**src/rtl/signed_operand_encoder.sv**
```systemverilog
// Keypad operand builder: turns single-cycle key events into a signed two-digit
// decimal operand (sign code, BCD digits, 8-bit two's-complement value).
module signed_operand_encoder (
    input  logic       clk,
    input  logic       reset,
    input  logic       key_valid,
    input  logic [3:0] key_code,
    output logic [3:0] sign,
    output logic [3:0] dig_tens,
    output logic [3:0] dig_ones,
    output logic [7:0] value,
    output logic       locked,
    output logic       done
);

    typedef enum logic [1:0] {EMPTY, ENTRY, LOCKED} state_t;

    localparam logic [3:0] KEY_MINUS = 4'hA;
    localparam logic [3:0] KEY_BACK  = 4'hB;
    localparam logic [3:0] KEY_CLEAR = 4'hC;
    localparam logic [3:0] KEY_ENTER = 4'hD;

    state_t             state, state_nxt;
    logic               neg, neg_nxt;
    logic [1:0]         count, count_nxt;
    logic [3:0]         tens, tens_nxt;
    logic [3:0]         ones, ones_nxt;
    logic signed [7:0]  value_r, value_nxt;
    logic               done_r, done_nxt;
    logic [6:0]         mag;
    logic               is_digit;
    logic               neg_norm;

    function automatic logic signed [7:0] to_twos(input logic is_neg, input logic [6:0] m);
        logic signed [7:0] ext;
        ext = signed'({1'b0, m});
        return is_neg ? -ext : ext;
    endfunction

    assign mag      = ({3'b000, tens} * 7'd10) + {3'b000, ones};
    assign is_digit = (key_code <= 4'd9);
    // A zero magnitude never carries a minus sign.
    assign neg_norm = neg && (mag != 7'd0);

    always_comb begin
        state_nxt = state;
        neg_nxt   = neg;
        count_nxt = count;
        tens_nxt  = tens;
        ones_nxt  = ones;
        value_nxt = value_r;
        done_nxt  = 1'b0;
        if (key_valid) begin
            if (key_code == KEY_CLEAR) begin
                state_nxt = EMPTY;
                neg_nxt   = 1'b0;
                count_nxt = 2'd0;
                tens_nxt  = 4'd0;
                ones_nxt  = 4'd0;
                value_nxt = 8'sd0;
            end else begin
                case (state)
                    EMPTY: begin
                        if (is_digit) begin
                            ones_nxt  = key_code;
                            count_nxt = 2'd1;
                            state_nxt = ENTRY;
                        end else if (key_code == KEY_MINUS) begin
                            neg_nxt = ~neg;
                        end
                    end
                    ENTRY: begin
                        if (is_digit) begin
                            if (count == 2'd1) begin
                                tens_nxt  = ones;
                                ones_nxt  = key_code;
                                count_nxt = 2'd2;
                            end
                        end else if (key_code == KEY_MINUS) begin
                            neg_nxt = ~neg;
                        end else if (key_code == KEY_BACK) begin
                            if (count == 2'd2) begin
                                ones_nxt  = tens;
                                tens_nxt  = 4'd0;
                                count_nxt = 2'd1;
                            end else begin
                                ones_nxt  = 4'd0;
                                count_nxt = 2'd0;
                                state_nxt = EMPTY;
                            end
                        end else if (key_code == KEY_ENTER) begin
                            neg_nxt   = neg_norm;
                            value_nxt = to_twos(neg_norm, mag);
                            done_nxt  = 1'b1;
                            state_nxt = LOCKED;
                        end
                    end
                    default: ;
                endcase
            end
        end
    end

    // Stage boundary: all state and outputs registered
    always_ff @(posedge clk or posedge reset) begin
        if (reset) begin
            state   <= EMPTY;
            neg     <= 1'b0;
            count   <= 2'd0;
            tens    <= 4'd0;
            ones    <= 4'd0;
            value_r <= 8'sd0;
            done_r  <= 1'b0;
        end else begin
            state   <= state_nxt;
            neg     <= neg_nxt;
            count   <= count_nxt;
            tens    <= tens_nxt;
            ones    <= ones_nxt;
            value_r <= value_nxt;
            done_r  <= done_nxt;
        end
    end

    assign sign     = {3'b000, neg};
    assign dig_tens = tens;
    assign dig_ones = ones;
    assign value    = value_r;
    assign locked   = (state == LOCKED);
    assign done     = done_r;

endmodule
```
**config.mk**
```make
export PLATFORM = asap7
export DESIGN_NAME = signed_operand_encoder
export DESIGN_NICKNAME = d
export VERILOG_FILES = /design/src/rtl/signed_operand_encoder.sv
export SDC_FILE = /design/constraint.sdc
export NUM_CORES = 1
export LEC_CHECK = 0
export ABC_AREA = 1
export BUFFER_PORTS_ARGS = -buffer_cell BUFx2_ASAP7_75t_R
export CORE_MARGIN = 1.2
export CORE_UTILIZATION = 53
export CORNER = WC
export CTS_CLUSTER_SIZE = 40
export DETAILED_ROUTE_END_ITERATION = 12
export PLACE_DENSITY = 0.81
export SLEW_MARGIN = 25
export SYNTH_ARGS = -nofsm -noshare
export SYNTH_HDL_FRONTEND = slang
export SYNTH_SLANG_ARGS = --single-unit
```
**constraint.sdc**
```tcl
# times in ps, capacitances in fF
create_clock -name clk -period 550 [get_ports clk]
set_input_delay 27.5 -clock clk [delete_from_list [all_inputs] [get_ports clk]]
set_output_delay 27.5 -clock clk [all_outputs]
set_load 1 [all_outputs]
```
* Yosys cells after proc, flatten, opt, wreduce, memory -nomap -nowiden
Index checks and enable logic that the tools add are counted.
** Word-level totals
- Bits in read-only memories :: 0
- Bits in writable memories :: 0
- Bits in latches :: 0
- Memories :: 0
- Flip-flop bits (word level) :: 22
- Logic and storage cells :: 102
- Bits of input ports :: 7
** Operators by class
- Add/subtract/negate cells :: 2
- Bitwise gates (word level) :: 1
- Divide/modulo/power cells :: 0
- Shifts and indexed selects :: 0
- Eq/ne operators :: 25
- Multipliers :: 1
- Order comparisons :: 1
- Mux-type cells :: 52
- Reductions and logical operators :: 13
** Operators with widths (count)
- two-way mux 4 bit :: 14
- two-way mux 8 bit :: 7
- != test 4 bit, second input constant :: 7
- two-way mux 2 bit :: 12
- != test 3 bit, second input constant :: 6
- AND reduction 6 bit :: 3
- equality test 4 bit, second input constant :: 4
- two-way mux 1 bit :: 15
- AND reduction 7 bit :: 2
- nonzero test 3 bit :: 3
- negator 7 -> 8 bit :: 1
- case mux 2 bit (2 select lines) :: 2
- case mux 4 bit (2 select lines) :: 1
- adder 7 x 4 -> 7 bit :: 1
- nonzero test 7 bit :: 1
- multiplier 4 x 3 -> 6 bit, second input constant :: 1
- equality test 2 x 1 -> 1 bit, second input constant :: 2
- equality test 2 bit, second input constant :: 2
- <= comparator 4 bit, second input constant :: 1
- != test 2 bit, second input constant :: 2
- nonzero test 2 bit :: 2
- != test 3 x 1 -> 1 bit, second input constant :: 1
- logical NOT 2 bit :: 1
- != test 2 x 1 -> 1 bit, second input constant :: 1
- 3 further kinds :: 3

* Depth between registers and ports, before layout
Gate-level depths: netlist (run 1).
- Word-level depth :: 11
- Depth in mapped cells :: 12
- Depth with buffers taken out :: 12

* Least setup slack after synthesis (run 1)
Ideal clock, no wire load.
- Path kind :: register to register
- Start point :: reg tens[0], in the netlist dig_tens[0]
- End point :: reg neg
- Slack :: -83.7 ps
- Path buffers :: 0
- Arrival time :: 597.0 ps
- Data required time :: 513.3 ps
- Cell stages (with the launch flop) :: 12
- Path through :: DFFASRHQNx1 > INVx1 > NAND2x1 > FAx1 > FAx1 > NAND3x1 > INVx1 > OAI21x1 > AOI21x1 > AOI21x1 > NOR2x1 > OAI21x1
** On the way
- Longest elaborated chain between the ends :: 10
** Ends and longest elaborated chain
- start: declaration :: line 26 : logic [3:0] tens, tens_nxt;
- start signal: assignment :: line 118 : tens <= tens_nxt;
- multiplier 4 x 3 -> 6 bit :: line 40 : assign mag = ({3'b000, tens} * 7'd10) + {3'b000, ones};
- adder 7 x 4 -> 7 bit :: line 40
- nonzero test 7 bit :: line 43 : assign neg_norm = neg && (mag != 7'd0);
- logical AND 1 bit :: line 43
- two-way mux 1 bit :: line 91 : end else if (key_code == KEY_ENTER) begin
- two-way mux 1 bit :: line 81 : end else if (key_code == KEY_BACK) begin
- two-way mux 1 bit :: line 79 : end else if (key_code == KEY_MINUS) begin
- two-way mux 1 bit :: line 73 : if (is_digit) begin
- case mux 1 bit (2 select lines) :: line 62 : case (state)
- two-way mux 1 bit :: line 54 : if (key_code == KEY_CLEAR) begin
- end signal: assignment :: line 116 : neg <= neg_nxt;
- end: declaration :: line 24 : logic neg, neg_nxt;
Every way passes these cells. The select of a mux whose other input is x is not followed.
A chain may end at the register's enable or synchronous reset.

* Worst setup path in the final report (run 1)
- Start point :: reg ones[1], in the netlist dig_ones[1]
- End point :: reg value_r[1], in the netlist value[1]
** On the way
- Longest elaborated chain between the ends :: 10
** Ends and longest elaborated chain
- start: declaration :: line 27 : logic [3:0] ones, ones_nxt;
- start signal: assignment :: line 119 : ones <= ones_nxt;
- adder 7 x 4 -> 7 bit * :: line 40
- parallel branches: the longest is 2 deep, another holds negator 7 -> 8 bit
- two-way mux 8 bit * :: line 37 : return is_neg ? -ext : ext;
- two-way mux 8 bit * :: line 91
- two-way mux 8 bit * :: line 81
- two-way mux 8 bit * :: line 79
- two-way mux 8 bit * :: line 73
- two-way mux 8 bit * :: line 62
- two-way mux 8 bit * :: line 54
- end signal: assignment :: line 120 : value_r <= value_nxt;
- end: declaration :: line 28 : logic signed [7:0] value_r, value_nxt;
Every way passes the cells marked *. The select of a mux whose other input is x is not followed.

==> results.toml, run 1 <==
[route]
wl_m3_um = 247
dr.first_iter.drc_count = 27
dr.pass1.iters = 2
num_vias = 1956
route.m4.wl_um = 48
drt_wl_total_um = 486
wl_per_cell_um = 1.405
viasPerCell = 5.653
drcViolationCount = 0
m2Wirelength_um = 180
ant_nets = 0

[sta]
timing.final.hold_violations = 0
setup_ws_ps = 18.80
period_minus_slack_ps = 531.2
post-route-period-util_pct = 96.58
whs_ps = 1.955
worstMarginPinSlew_ps = 131.5
setup_viol = 0
rsz0062_at_grt = "yes"
slew_violations = 0
fmax_mhz = 1883
relSlewSlack_pct = 58.92
setup_tns_ps = 0
skew_ps = 7.634

[yosys]
yosys-top-cells-area = "DFFASRHQNx1, OAI21x1, NOR2x1"
synthArstFlopShare_pct = 100.0
syn_inst = 232
yosysSeqAreaShare_pct = 30.31
synth_top_cell_by_area = "DFFASRHQNx1"
synth_seq_cells = 22
synth_top_area_share_pct = 30.31
synthFlopType = "DFFASRHQNx1"
synth_area_sq_um = 27.51
synth.distinct_cells = 32
syn_avg_cell_area_sq_um = 0.1186
yosys_warnings = 1

[die]
core_sq_um = 50.04
start_util_pct = 54.98
die_area_sq_um = 92.24
die_w_um = 9.604
num_rows = 26
die_h_um = 9.604
pin_count = 29

[clock_tree]
clkLatencyLatePin_ps = 73
cts_tree = "done"
clkTransAtPathRegs_ps = 63
cts_buffers = 3
cts.sinks = 22
cts_root_buffer = "BUFx2"
clock_path_buffers = 2
htreeDepth = 1

[pwr]
powerDensity_mw_per_mm2 = 9698
peakVddDrop_uv = 2720
finalPower_mw = 0.3187
p_leak_nw = 311.7

[setup_path]
r2r_slack_ps = 19
cp-end-kind = "flip-flop"
worst-setup-path-type = "flip-flop to flip-flop"
arrival_ps = 577
cp-start-kind = "flip-flop"
reg2reg_from = "dig_ones[1]$_DFFE_PP0P_"
reg2reg_depth = 11
path_max_fanout = 4
startpoint = "dig_ones[1]$_DFFE_PP0P_"
r2r_end = "value[1]$_DFFE_PP0P_"
required_ps = 595
endpoint = "value[1]$_DFFE_PP0P_"

[placement]
pre_cts_ws_ps = -12.83
io_buffers = 25
dp_cells = 333
place_area_sq_um = 31.71
place.gp.congestion = 0.5066
dpl.hpwl_um = 412.2

[flow_run]
cap_viol_max_count = 0

[cells_and_area]
drive_gt1_share_pct = 31.63
final_util_pct = 65.68
diodes = 0
syn_to_final_growth_pct = 19.45
final_cell_count_no_fill = 346
fin_area_sq_um = 32.86
fin_nets = 304
nFillCells = 293

[worst_hold_path]
hp-class = "input pin to flip-flop"

[global_route]
grt_start_max_net_pins = 19
grt_overflow = 0
track_usage_pct = 6.785
grt_pass1_vias = 1892
grt_first_pass_wirelength_um = 812

[run_status]
status = "finished clean"
area by class of cell:
| cell class | count | area, sq um | share of cell area, % |
|---|---|---|---|
| clock buffer | 3 | 0.2187 | 0.6655 |
| clock inverter | 1 | 0.07290 | 0.2218 |
| inverter | 49 | 2.347 | 7.143 |
| multi-input combinational | 147 | 15.80 | 48.09 |
| sequential | 22 | 8.340 | 25.38 |
| tap | 52 | 1.516 | 4.614 |
| tie | 25 | 1.094 | 3.327 |
| timing repair buffer | 47 | 3.470 | 10.56 |
power by group:
| part | internal (mW) | switching (mW) |
|---|---|---|
| sequential | 0.0561 | 0.0111 |
| combinational | 0.105 | 0.129 |
| clock | 0.00508 | 0.0118 |
| total | 0.167 | 0.152 |
worst max-delay path: stages (launching register included):
cell,delay [ps]
DFFASRHQNx1,112
INVx2,27
NAND2x2,17
FAx1,51
FAx1,84
BUFx3,43
NAND3x2,20
AOI21x1,31
OAI21x1,29
OAI21x1,38
NOR2x1,30
OAI21x1,19
metal layers:
| layer | share of wire (%) | up-vias | track usage [%] |
|---|---|---|---|
| M7 | 0 | - | 0 |
| M3 | 51 | 77 | 14.23 |
| M6 | 0 | 0 | 0 |
| M2 | 37 | 1048 | 14.90 |
| M5 | 1.9 | 0 | 1.322 |
| M1 | - | 820 | - |
| M4 | 9.9 | 11 | 2.313 |
worst min-delay path by stage:
stage	from	end	depth (start not counted)
3_5_place_dp	reset	state[1]$_DFFE_PP0P_	2
6_report	key_code[1]	dig_ones[1]$_DFFE_PP0P_	4
4_1_cts	key_code[1]	dig_ones[1]$_DFFE_PP0P_	4
3_3_place_gp	reset	state[1]$_DFFE_PP0P_	2
5_1_grt	key_code[1]	dig_ones[1]$_DFFE_PP0P_	4
2_1_floorplan	key_code[1]	dig_ones[1]$_DFFE_PP0P_	3
sequential cells by signal (all words and copies together) (netlist names):
| name | flops |
|---|---|
| dig_tens | 4 |
| value | 8 |
| count | 2 |
| state | 2 |
| dig_ones | 4 |
| done | 1 |
| neg | 1 |
timing repair:
item | 4_1_cts | 5_1_grt
setup endpoints to repair | 6 | 6
resized for setup | 0 | 5
hold buffers | 3 | 0
pin swaps | 1 | 8
hold endpoints to repair | 5 | 0
setup buffers | 1 | 5
cells in the final DEF (no fill, tap or decap), types with 3 or more instances in the layout:
cell type | netlist | layout
OA21x2 | 5 | 5
INVx3 | 2 | 3
AOI21x1 | 5 | 5
DFFASRHQNx1 | 22 | 22
AO21x1 | 16 | 16
XOR2x2 | 9 | 9
BUFx3 | 1 | 3
NAND2x1 | 21 | 20
OR3x1 | 4 | 4
AND3x1 | 6 | 6
TIEHIx1 | 1 | 22
NOR2x1 | 26 | 26
AND2x2 | 5 | 5
INVx2 | 6 | 10
OAI21x1 | 28 | 28
TIELOx1 | 1 | 3
AO21x2 | 5 | 5
BUFx2 | 7 | 47
INVx1 | 41 | 37
synthesized netlist by cell type, types with 2 or more instances:
| cell type | number |
|---|---|
| NAND2x1 | 21 |
| AND3x1 | 6 |
| OAI21x1 | 28 |
| AO32x1 | 2 |
| AND2x2 | 5 |
| XOR2x2 | 9 |
| INVx3 | 2 |
| FAx1 | 2 |
| AOI21x1 | 5 |
| AO21x1 | 16 |
| OR3x1 | 4 |
| NOR2x1 | 26 |
| AOI22x1 | 2 |
| BUFx6f | 4 |
| DFFASRHQNx1 | 22 |
| BUFx2 | 7 |
| AO21x2 | 5 |
| NAND3x1 | 2 |
| INVx1 | 41 |
| INVx2 | 6 |
| AO221x1 | 2 |
| OA21x2 | 5 |
logic make-up after synthesis:
logic type               after synthesis  synth area share [%]
XOR/XNOR                              10                 5.829
AND/OR/NAND/NOR                       68                 22.68
AO/OA/AOI/OAI                         67                 26.76
adder cells (fa/ha/maj)                2                 1.484
other                                  2                0.3180
buffers and inverters                 61                 12.61
flip-flops                            22                 30.31
(Power assumes the default switching activity.)
==> inputs of run 2 (changes only) <==
--- a/config.mk
+++ b/config.mk
@@ -8,11 +8,11 @@
 export ABC_AREA = 1
 export BUFFER_PORTS_ARGS = -buffer_cell BUFx2_ASAP7_75t_R
 export CORE_MARGIN = 1.2
-export CORE_UTILIZATION = 53
+export CORE_UTILIZATION = 45
 export CORNER = WC
 export CTS_CLUSTER_SIZE = 40
 export DETAILED_ROUTE_END_ITERATION = 12
-export PLACE_DENSITY = 0.81
+export PLACE_DENSITY = 0.71
 export SLEW_MARGIN = 25
 export SYNTH_ARGS = -nofsm -noshare
 export SYNTH_HDL_FRONTEND = slang
==> run 2 against run 1 <==
Total power rose by 0.19%. Sequential cell count did not move. Highest routed layer unchanged. Sequential power hardly changed. Cell area increased by 0.18%. Critical endpoint is now value[6]$_DFFE_PP0P_. Combinational power hardly changed. Clock-buffer cell count is 1 higher.
==> results.toml, run 2 (same netlist as run 1, synthesis figures left out) <==
[flow_run]
cap_viol_max_count = 0

[global_route]
grt_first_pass_wirelength_um = 844
track_usage_pct = 6.226
grt_pass1_vias = 1872
grt_overflow = 0
grt_start_max_net_pins = 19

[die]
die_h_um = 10.22
num_rows = 28
die_area_sq_um = 104.4
pin_count = 29
start_util_pct = 46.80
core_sq_um = 58.79
die_w_um = 10.22

[setup_path]
cp-start-kind = "flip-flop"
critPathSlowestCell = "DFFASRHQNx1"
required_ps = 599
cp-end-kind = "flip-flop"
slowest_delay_ps = 111
worst-setup-path-type = "flip-flop to flip-flop"
cpMostUsedCell = "OAI21x1"
path_max_fanout = 3
arrival_ps = 577
crit_chain = "INVx2 -> NAND2x2 -> FAx1 -> BUFx3 -> NOR2x1 -> AOI21x1 -> OAI21x1 -> NAND2x1 -> INVx1 -> OAI21x1 -> NAND2x1 -> XOR2x2 -> OAI21x1"

[route]
dr.first_iter.drc_count = 17
viasPerCell = 5.776
drcViolationCount = 0
dr.pass1.iters = 2
m2Wirelength_um = 198
ant_nets = 0
drt_wl_total_um = 502
wl_per_cell_um = 1.443
route.m4.wl_um = 53
wl_m3_um = 238
num_vias = 2010

[cells_and_area]
fin_nets = 302
drive_gt1_share_pct = 30.82
most-common-layout-cells = "BUFx2, INVx1, OAI21x1, NOR2x1"
diodes = 0
layout_commonest_cell = "BUFx2"
syn_to_final_growth_pct = 19.66
final_cell_count_no_fill = 348
fin_area_sq_um = 32.92
largest_reg_flops = 8

[clock_tree]
cts_root_buffer = "BUFx2"
cts_tree = "done"
clkLatencyLatePin_ps = 72
cts.sinks = 22
clock_path_buffers = 2
cts_buffers = 3
clkTransAtPathRegs_ps = 60
htreeDepth = 1

[sta]
skew_ps = 6.287
post-route-period-util_pct = 96.07
worstMarginPinSlew_ps = 136.6
fmax_mhz = 1893
slew_violations = 0
setup_viol = 0
whs_ps = 6.578
relSlewSlack_pct = 57.30
period_minus_slack_ps = 528.4
setup_ws_ps = 21.61
rsz0062_at_grt = "yes"
timing.final.hold_violations = 0

[placement]
io_buffers = 25
dpl.hpwl_um = 419.1
dp_cells = 337
pre_cts_ws_ps = -8.003
place.gp.congestion = 0.5560
place_area_sq_um = 31.83

[run_status]
status = "finished clean"

[worst_hold_path]
hp-class = "input pin to flip-flop"

[pwr]
p_leak_nw = 310.8
powerDensity_mw_per_mm2 = 9699
finalPower_mw = 0.3193
peakVddDrop_uv = 2584
## run 2: metrics by stage
stage / setup TNS [ps] / utilization, %
after floorplan: -503.1 / -
after global placement: -0.3050 / 54.14
after detailed placement: -26.93 / 54.14
after CTS: 0 / 55.33
after global routing: -23.57 / 56.00
final: 0 / 56.00
## run 2: path summary, 6_finish.rpt
path,start,to,slack (ps),depth (start not counted)
max,dig_ones[1]$_DFFE_PP0P_,value[6]$_DFFE_PP0P_,22,13
max in group asynchronous,reset,dig_ones[2]$_DFFE_PP0P_,424,5
min reg2reg,value[5]$_DFFE_PP0P_,value[5]$_DFFE_PP0P_,81,1
max reg2reg,dig_ones[1]$_DFFE_PP0P_,value[6]$_DFFE_PP0P_,22,13
min in group asynchronous,reset,state[1]$_DFFE_PP0P_,7,4
min,key_code[1],dig_ones[1]$_DFFE_PP0P_,7,4
## run 2: routing by layer
layer | GRT usage (%) | vias to the layer above | part of all wire, %
M6 | 0 | 0 | 0
M7 | 0 | - | 0
M1 | - | 816 | -
M3 | 12.25 | 91 | 47
M5 | 1.613 | 0 | 2.2
M4 | 2.030 | 9 | 11
M2 | 14.34 | 1094 | 39
## run 2: critical path: cells and delay by family, from the launching register on
family	cells	cell delay, ps
AOI/OAI and AO/OA	4	103
adders and majority gates	1	53
buffers and inverters	3	98
and+or+nand+nor	4	94
DFF	1	111
xor gates and xnor gates	1	44
## run 2: timing repair
| item | in CTS | in global routing |
|---|---|---|
| hold endpoints to repair | 5 | 0 |
| endpoints found under the setup margin | 6 | 5 |
| hold buffers | 3 | 0 |
| pin swaps | 1 | 6 |
| resized for setup | 0 | 4 |
| setup buffers | 1 | 3 |
## run 2: where the power goes
group | internal, mW | total, mW | leakage [nW] | switching [mW]
Sequential | 0.0561 | 0.0674 | 47.5 | 0.0112
Combinational | 0.103 | 0.231 | 257 | 0.128
Clock | 0.00919 | 0.0208 | 6.13 | 0.0116
## run 2: final cells by class
class | count | area [sq um]
Tie cell | 25 | 1.094
Multi-Input combinational cell | 147 | 15.80
Sequential cell | 22 | 8.340
Timing Repair Buffer | 45 | 3.324
Tap cell | 56 | 1.633
Fill cell | 356 | 25.86
Inverter | 49 | 2.333
Clock buffer | 4 | 0.3937
==> inputs of run 3 (changes only) <==
--- a/config.mk
+++ b/config.mk
@@ -5,7 +5,6 @@
 export SDC_FILE = /design/constraint.sdc
 export NUM_CORES = 1
 export LEC_CHECK = 0
-export ABC_AREA = 1
 export BUFFER_PORTS_ARGS = -buffer_cell BUFx2_ASAP7_75t_R
 export CORE_MARGIN = 1.2
 export CORE_UTILIZATION = 45
==> run 3 against run 2 <==
Via count down 4.0%. Combinational power down 13%. Critical endpoint is now value[5]$_DFFE_PP0P_. Die area down 5.1%. Fmax down 0.80%. Sequential power up 5.6%. Cell count down 14%. First-iteration DRC count up 29%. Critical path depth down 4. Global-route usage up 0.15 points.
==> results.toml, run 3 <==
[yosys]
synthArstFlopShare_pct = 100.0
yosysMostFrequentCell = "INVx1"
synth_area_sq_um = 25.71
syn_inst = 205
synth_top_area_share_pct = 32.44
synth_seq_cells = 22
synth.distinct_cells = 36
yosys_warnings = 1
yosys-top-cells-area = "DFFASRHQNx1, AO21x1, INVx1"
synthFlopType = "DFFASRHQNx1"
synthSimpleGateAreaFrac_pct = 20.08
synth_xor_area_share_pct = 5.048
synth_comb_area_leader = "compound AO/OA/AOI/OAI gates"
syn_avg_cell_area_sq_um = 0.1254
synth_top_cell_by_area = "DFFASRHQNx1"
yosysSeqAreaShare_pct = 32.44
synthAdderAreaFrac_pct = 2.099
synth-compound-area-share_pct = 27.45
synth_commonest_cells = "INVx1, DFFASRHQNx1, AO21x1, BUFx2, OA21x2"

[route]
route.m4.wl_um = 38
num_vias = 1930
drt_wl_total_um = 499
m2Wirelength_um = 187
viasPerCell = 6.412
drcViolationCount = 0
wl_per_cell_um = 1.658
wl_m3_um = 256
dr.pass1.iters = 4
ant_nets = 0
dr.first_iter.drc_count = 22

[global_route]
grt_pass1_vias = 1787
grt_overflow = 0
grt_start_max_net_pins = 23
track_usage_pct = 6.373
grt_first_pass_wirelength_um = 828

[setup_path]
path_max_fanout = 3
cp-end-kind = "flip-flop"
path_delay_family = "simple AND/OR/NAND/NOR gates"
cp-start-kind = "flip-flop"
crit_chain = "OR2x2 -> FAx1 -> FAx1 -> XOR2x2 -> AND3x1 -> OR2x2 -> AO21x1 -> XNOR2x1 -> AO32x1"
arrival_ps = 582
cp_num_buf_inv = 0
slowest_delay_ps = 103
worst-setup-path-type = "flip-flop to flip-flop"
r2r_slack_ps = 17
required_ps = 599
critPathSlowestCell = "DFFASRHQNx1"

[clock_tree]
cts_tree = "done"
cts_buffers = 3
cts.sinks = 22
cts_root_buffer = "BUFx2"
cts-resized-gates = 0
htreeDepth = 1
clkTransAtPathRegs_ps = 66
clkLatencyLatePin_ps = 74
clock_path_buffers = 2

[pwr]
peakVddDrop_uv = 2022
powerDensity_mw_per_mm2 = 9871
p_leak_nw = 277.1

[sta]
fmax_mhz = 1877
setup_viol = 0
post-route-period-util_pct = 96.84
timing.final.hold_violations = 0
slew_violations = 0
worstMarginPinSlew_ps = 154.4
skew_ps = 10.39
rsz0062_at_grt = "yes"
relSlewSlack_pct = 51.75
period_minus_slack_ps = 532.6

[placement]
dpl.hpwl_um = 399
io_buffers = 25
dp_cells = 295
place.gp.congestion = 0.5403
place_area_sq_um = 28.99

[cells_and_area]
fin_area_sq_um = 29.42
fin_nets = 257
nFillCells = 330
final_cell_count_no_fill = 301
syn_to_final_growth_pct = 14.46
most-common-layout-cells = "BUFx2, INVx1, DFFASRHQNx1, TIEHIx1, AO21x1"
layout_commonest_cell = "BUFx2"
diodes = 0
largest_reg_flops = 8
drive_gt1_share_pct = 34.01

[worst_hold_path]
hp-class = "input pin to flip-flop"

[die]
num_rows = 27
core_sq_um = 54.72
die_area_sq_um = 99.14
start_util_pct = 46.98
die_h_um = 9.957
pin_count = 29
die_w_um = 9.957

[flow_run]
cap_viol_max_count = 0

[run_status]
status = "finished clean"
[run 3: changes by cell type after synthesis, moves of 4 or more]
cell,delta
NOR2x1,-23
OAI21x1,-21
INVx1,-13
NAND2x1,-11
AND4x1,+8
BUFx2,+8
OA21x2,+7
OR3x1,+6
XOR2x2,-6
AO21x2,-4
AO32x1,+4
[run 3: layout make-up]
type	count	area [sq um]	area share [%]
clock buffers	3	0.2187	0.7433
repair buffers	35	2.552	8.672
flip-flops and latches	22	8.340	28.34
tie cells	25	1.094	3.717
clock inverters	1	0.07290	0.2478
inverters	33	1.516	5.154
well taps	54	1.575	5.352
multi-input cells	128	14.06	47.77
[run 3: cell families (layout without fill, tap and decap cells)]
family                   Yosys count  after routing
adder cells (fa/ha/maj)            3              3
other                              2             25
AND/OR/NAND/NOR                   56             56
XOR/XNOR                           8              8
AO/OA/AOI/OAI                     61             61
flip-flops                        22             22
buffers and inverters             53             72
[run 3: power by group]
group          total, mW  switching (mW)  internal [mW]
sequential        0.0712          0.0142         0.0569
clock             0.0170          0.0119        0.00507
combinational      0.202          0.0968          0.105
[run 3: worst paths after layout]
check                      cells past startpoint                       to                    start
max                                            9     value[5]$_DFFE_PP0P_  dig_tens[0]$_DFFE_PP0P_
min                                            4          neg$_DFFE_PP0P_                key_valid
max reg2reg                                    9     value[5]$_DFFE_PP0P_  dig_tens[0]$_DFFE_PP0P_
min reg2reg                                    1     state[0]$_DFFE_PP0P_     state[0]$_DFFE_PP0P_
max in group asynchronous                      4  dig_tens[3]$_DFFE_PP0P_                    reset
min in group asynchronous                      4           done$_DFF_PP0_                    reset
[run 3: layer usage]
metal / track usage, % / part of all wire [%]
M7: 0 / 0
M6: 0 / 0
M5: 1.922 / 3.4
M4: 1.809 / 7.6
M3: 13.08 / 51
M2: 13.98 / 37
[run 3: repair_timing]
| item | CTS | global route |
|---|---|---|
| endpoints found under the hold margin | 3 | 0 |
| setup buffers | 0 | 1 |
| endpoints found under the setup margin | 0 | 2 |
| hold buffers | 1 | 0 |
[run 3: worst register-to-register path: stages, from the launching register on]
cell and delay, ps:
DFFASRHQNx1 103, OR2x2 44, FAx1 59, FAx1 52, XOR2x2 66, AND3x1 42
OR2x2 39, AO21x1 36, XNOR2x1 33, AO32x1 38
[run 3: through the flow]
step	utilization (%)	setup TNS, ps	worst slack (ps)	power [mW]	hold slack [ps]
after CTS	53.64	0	16.60	0.2914	13.18
after global placement	52.97	0	31.34	0.2723	95.61
after global routing	53.77	-5.509	-5.475	0.3051	12.63
after floorplan	-	-325.8	-81.27	0.2446	68.51
after detailed placement	52.97	0	20.05	0.2747	96.31
final	53.77	0	17.36	0.2904	15.62
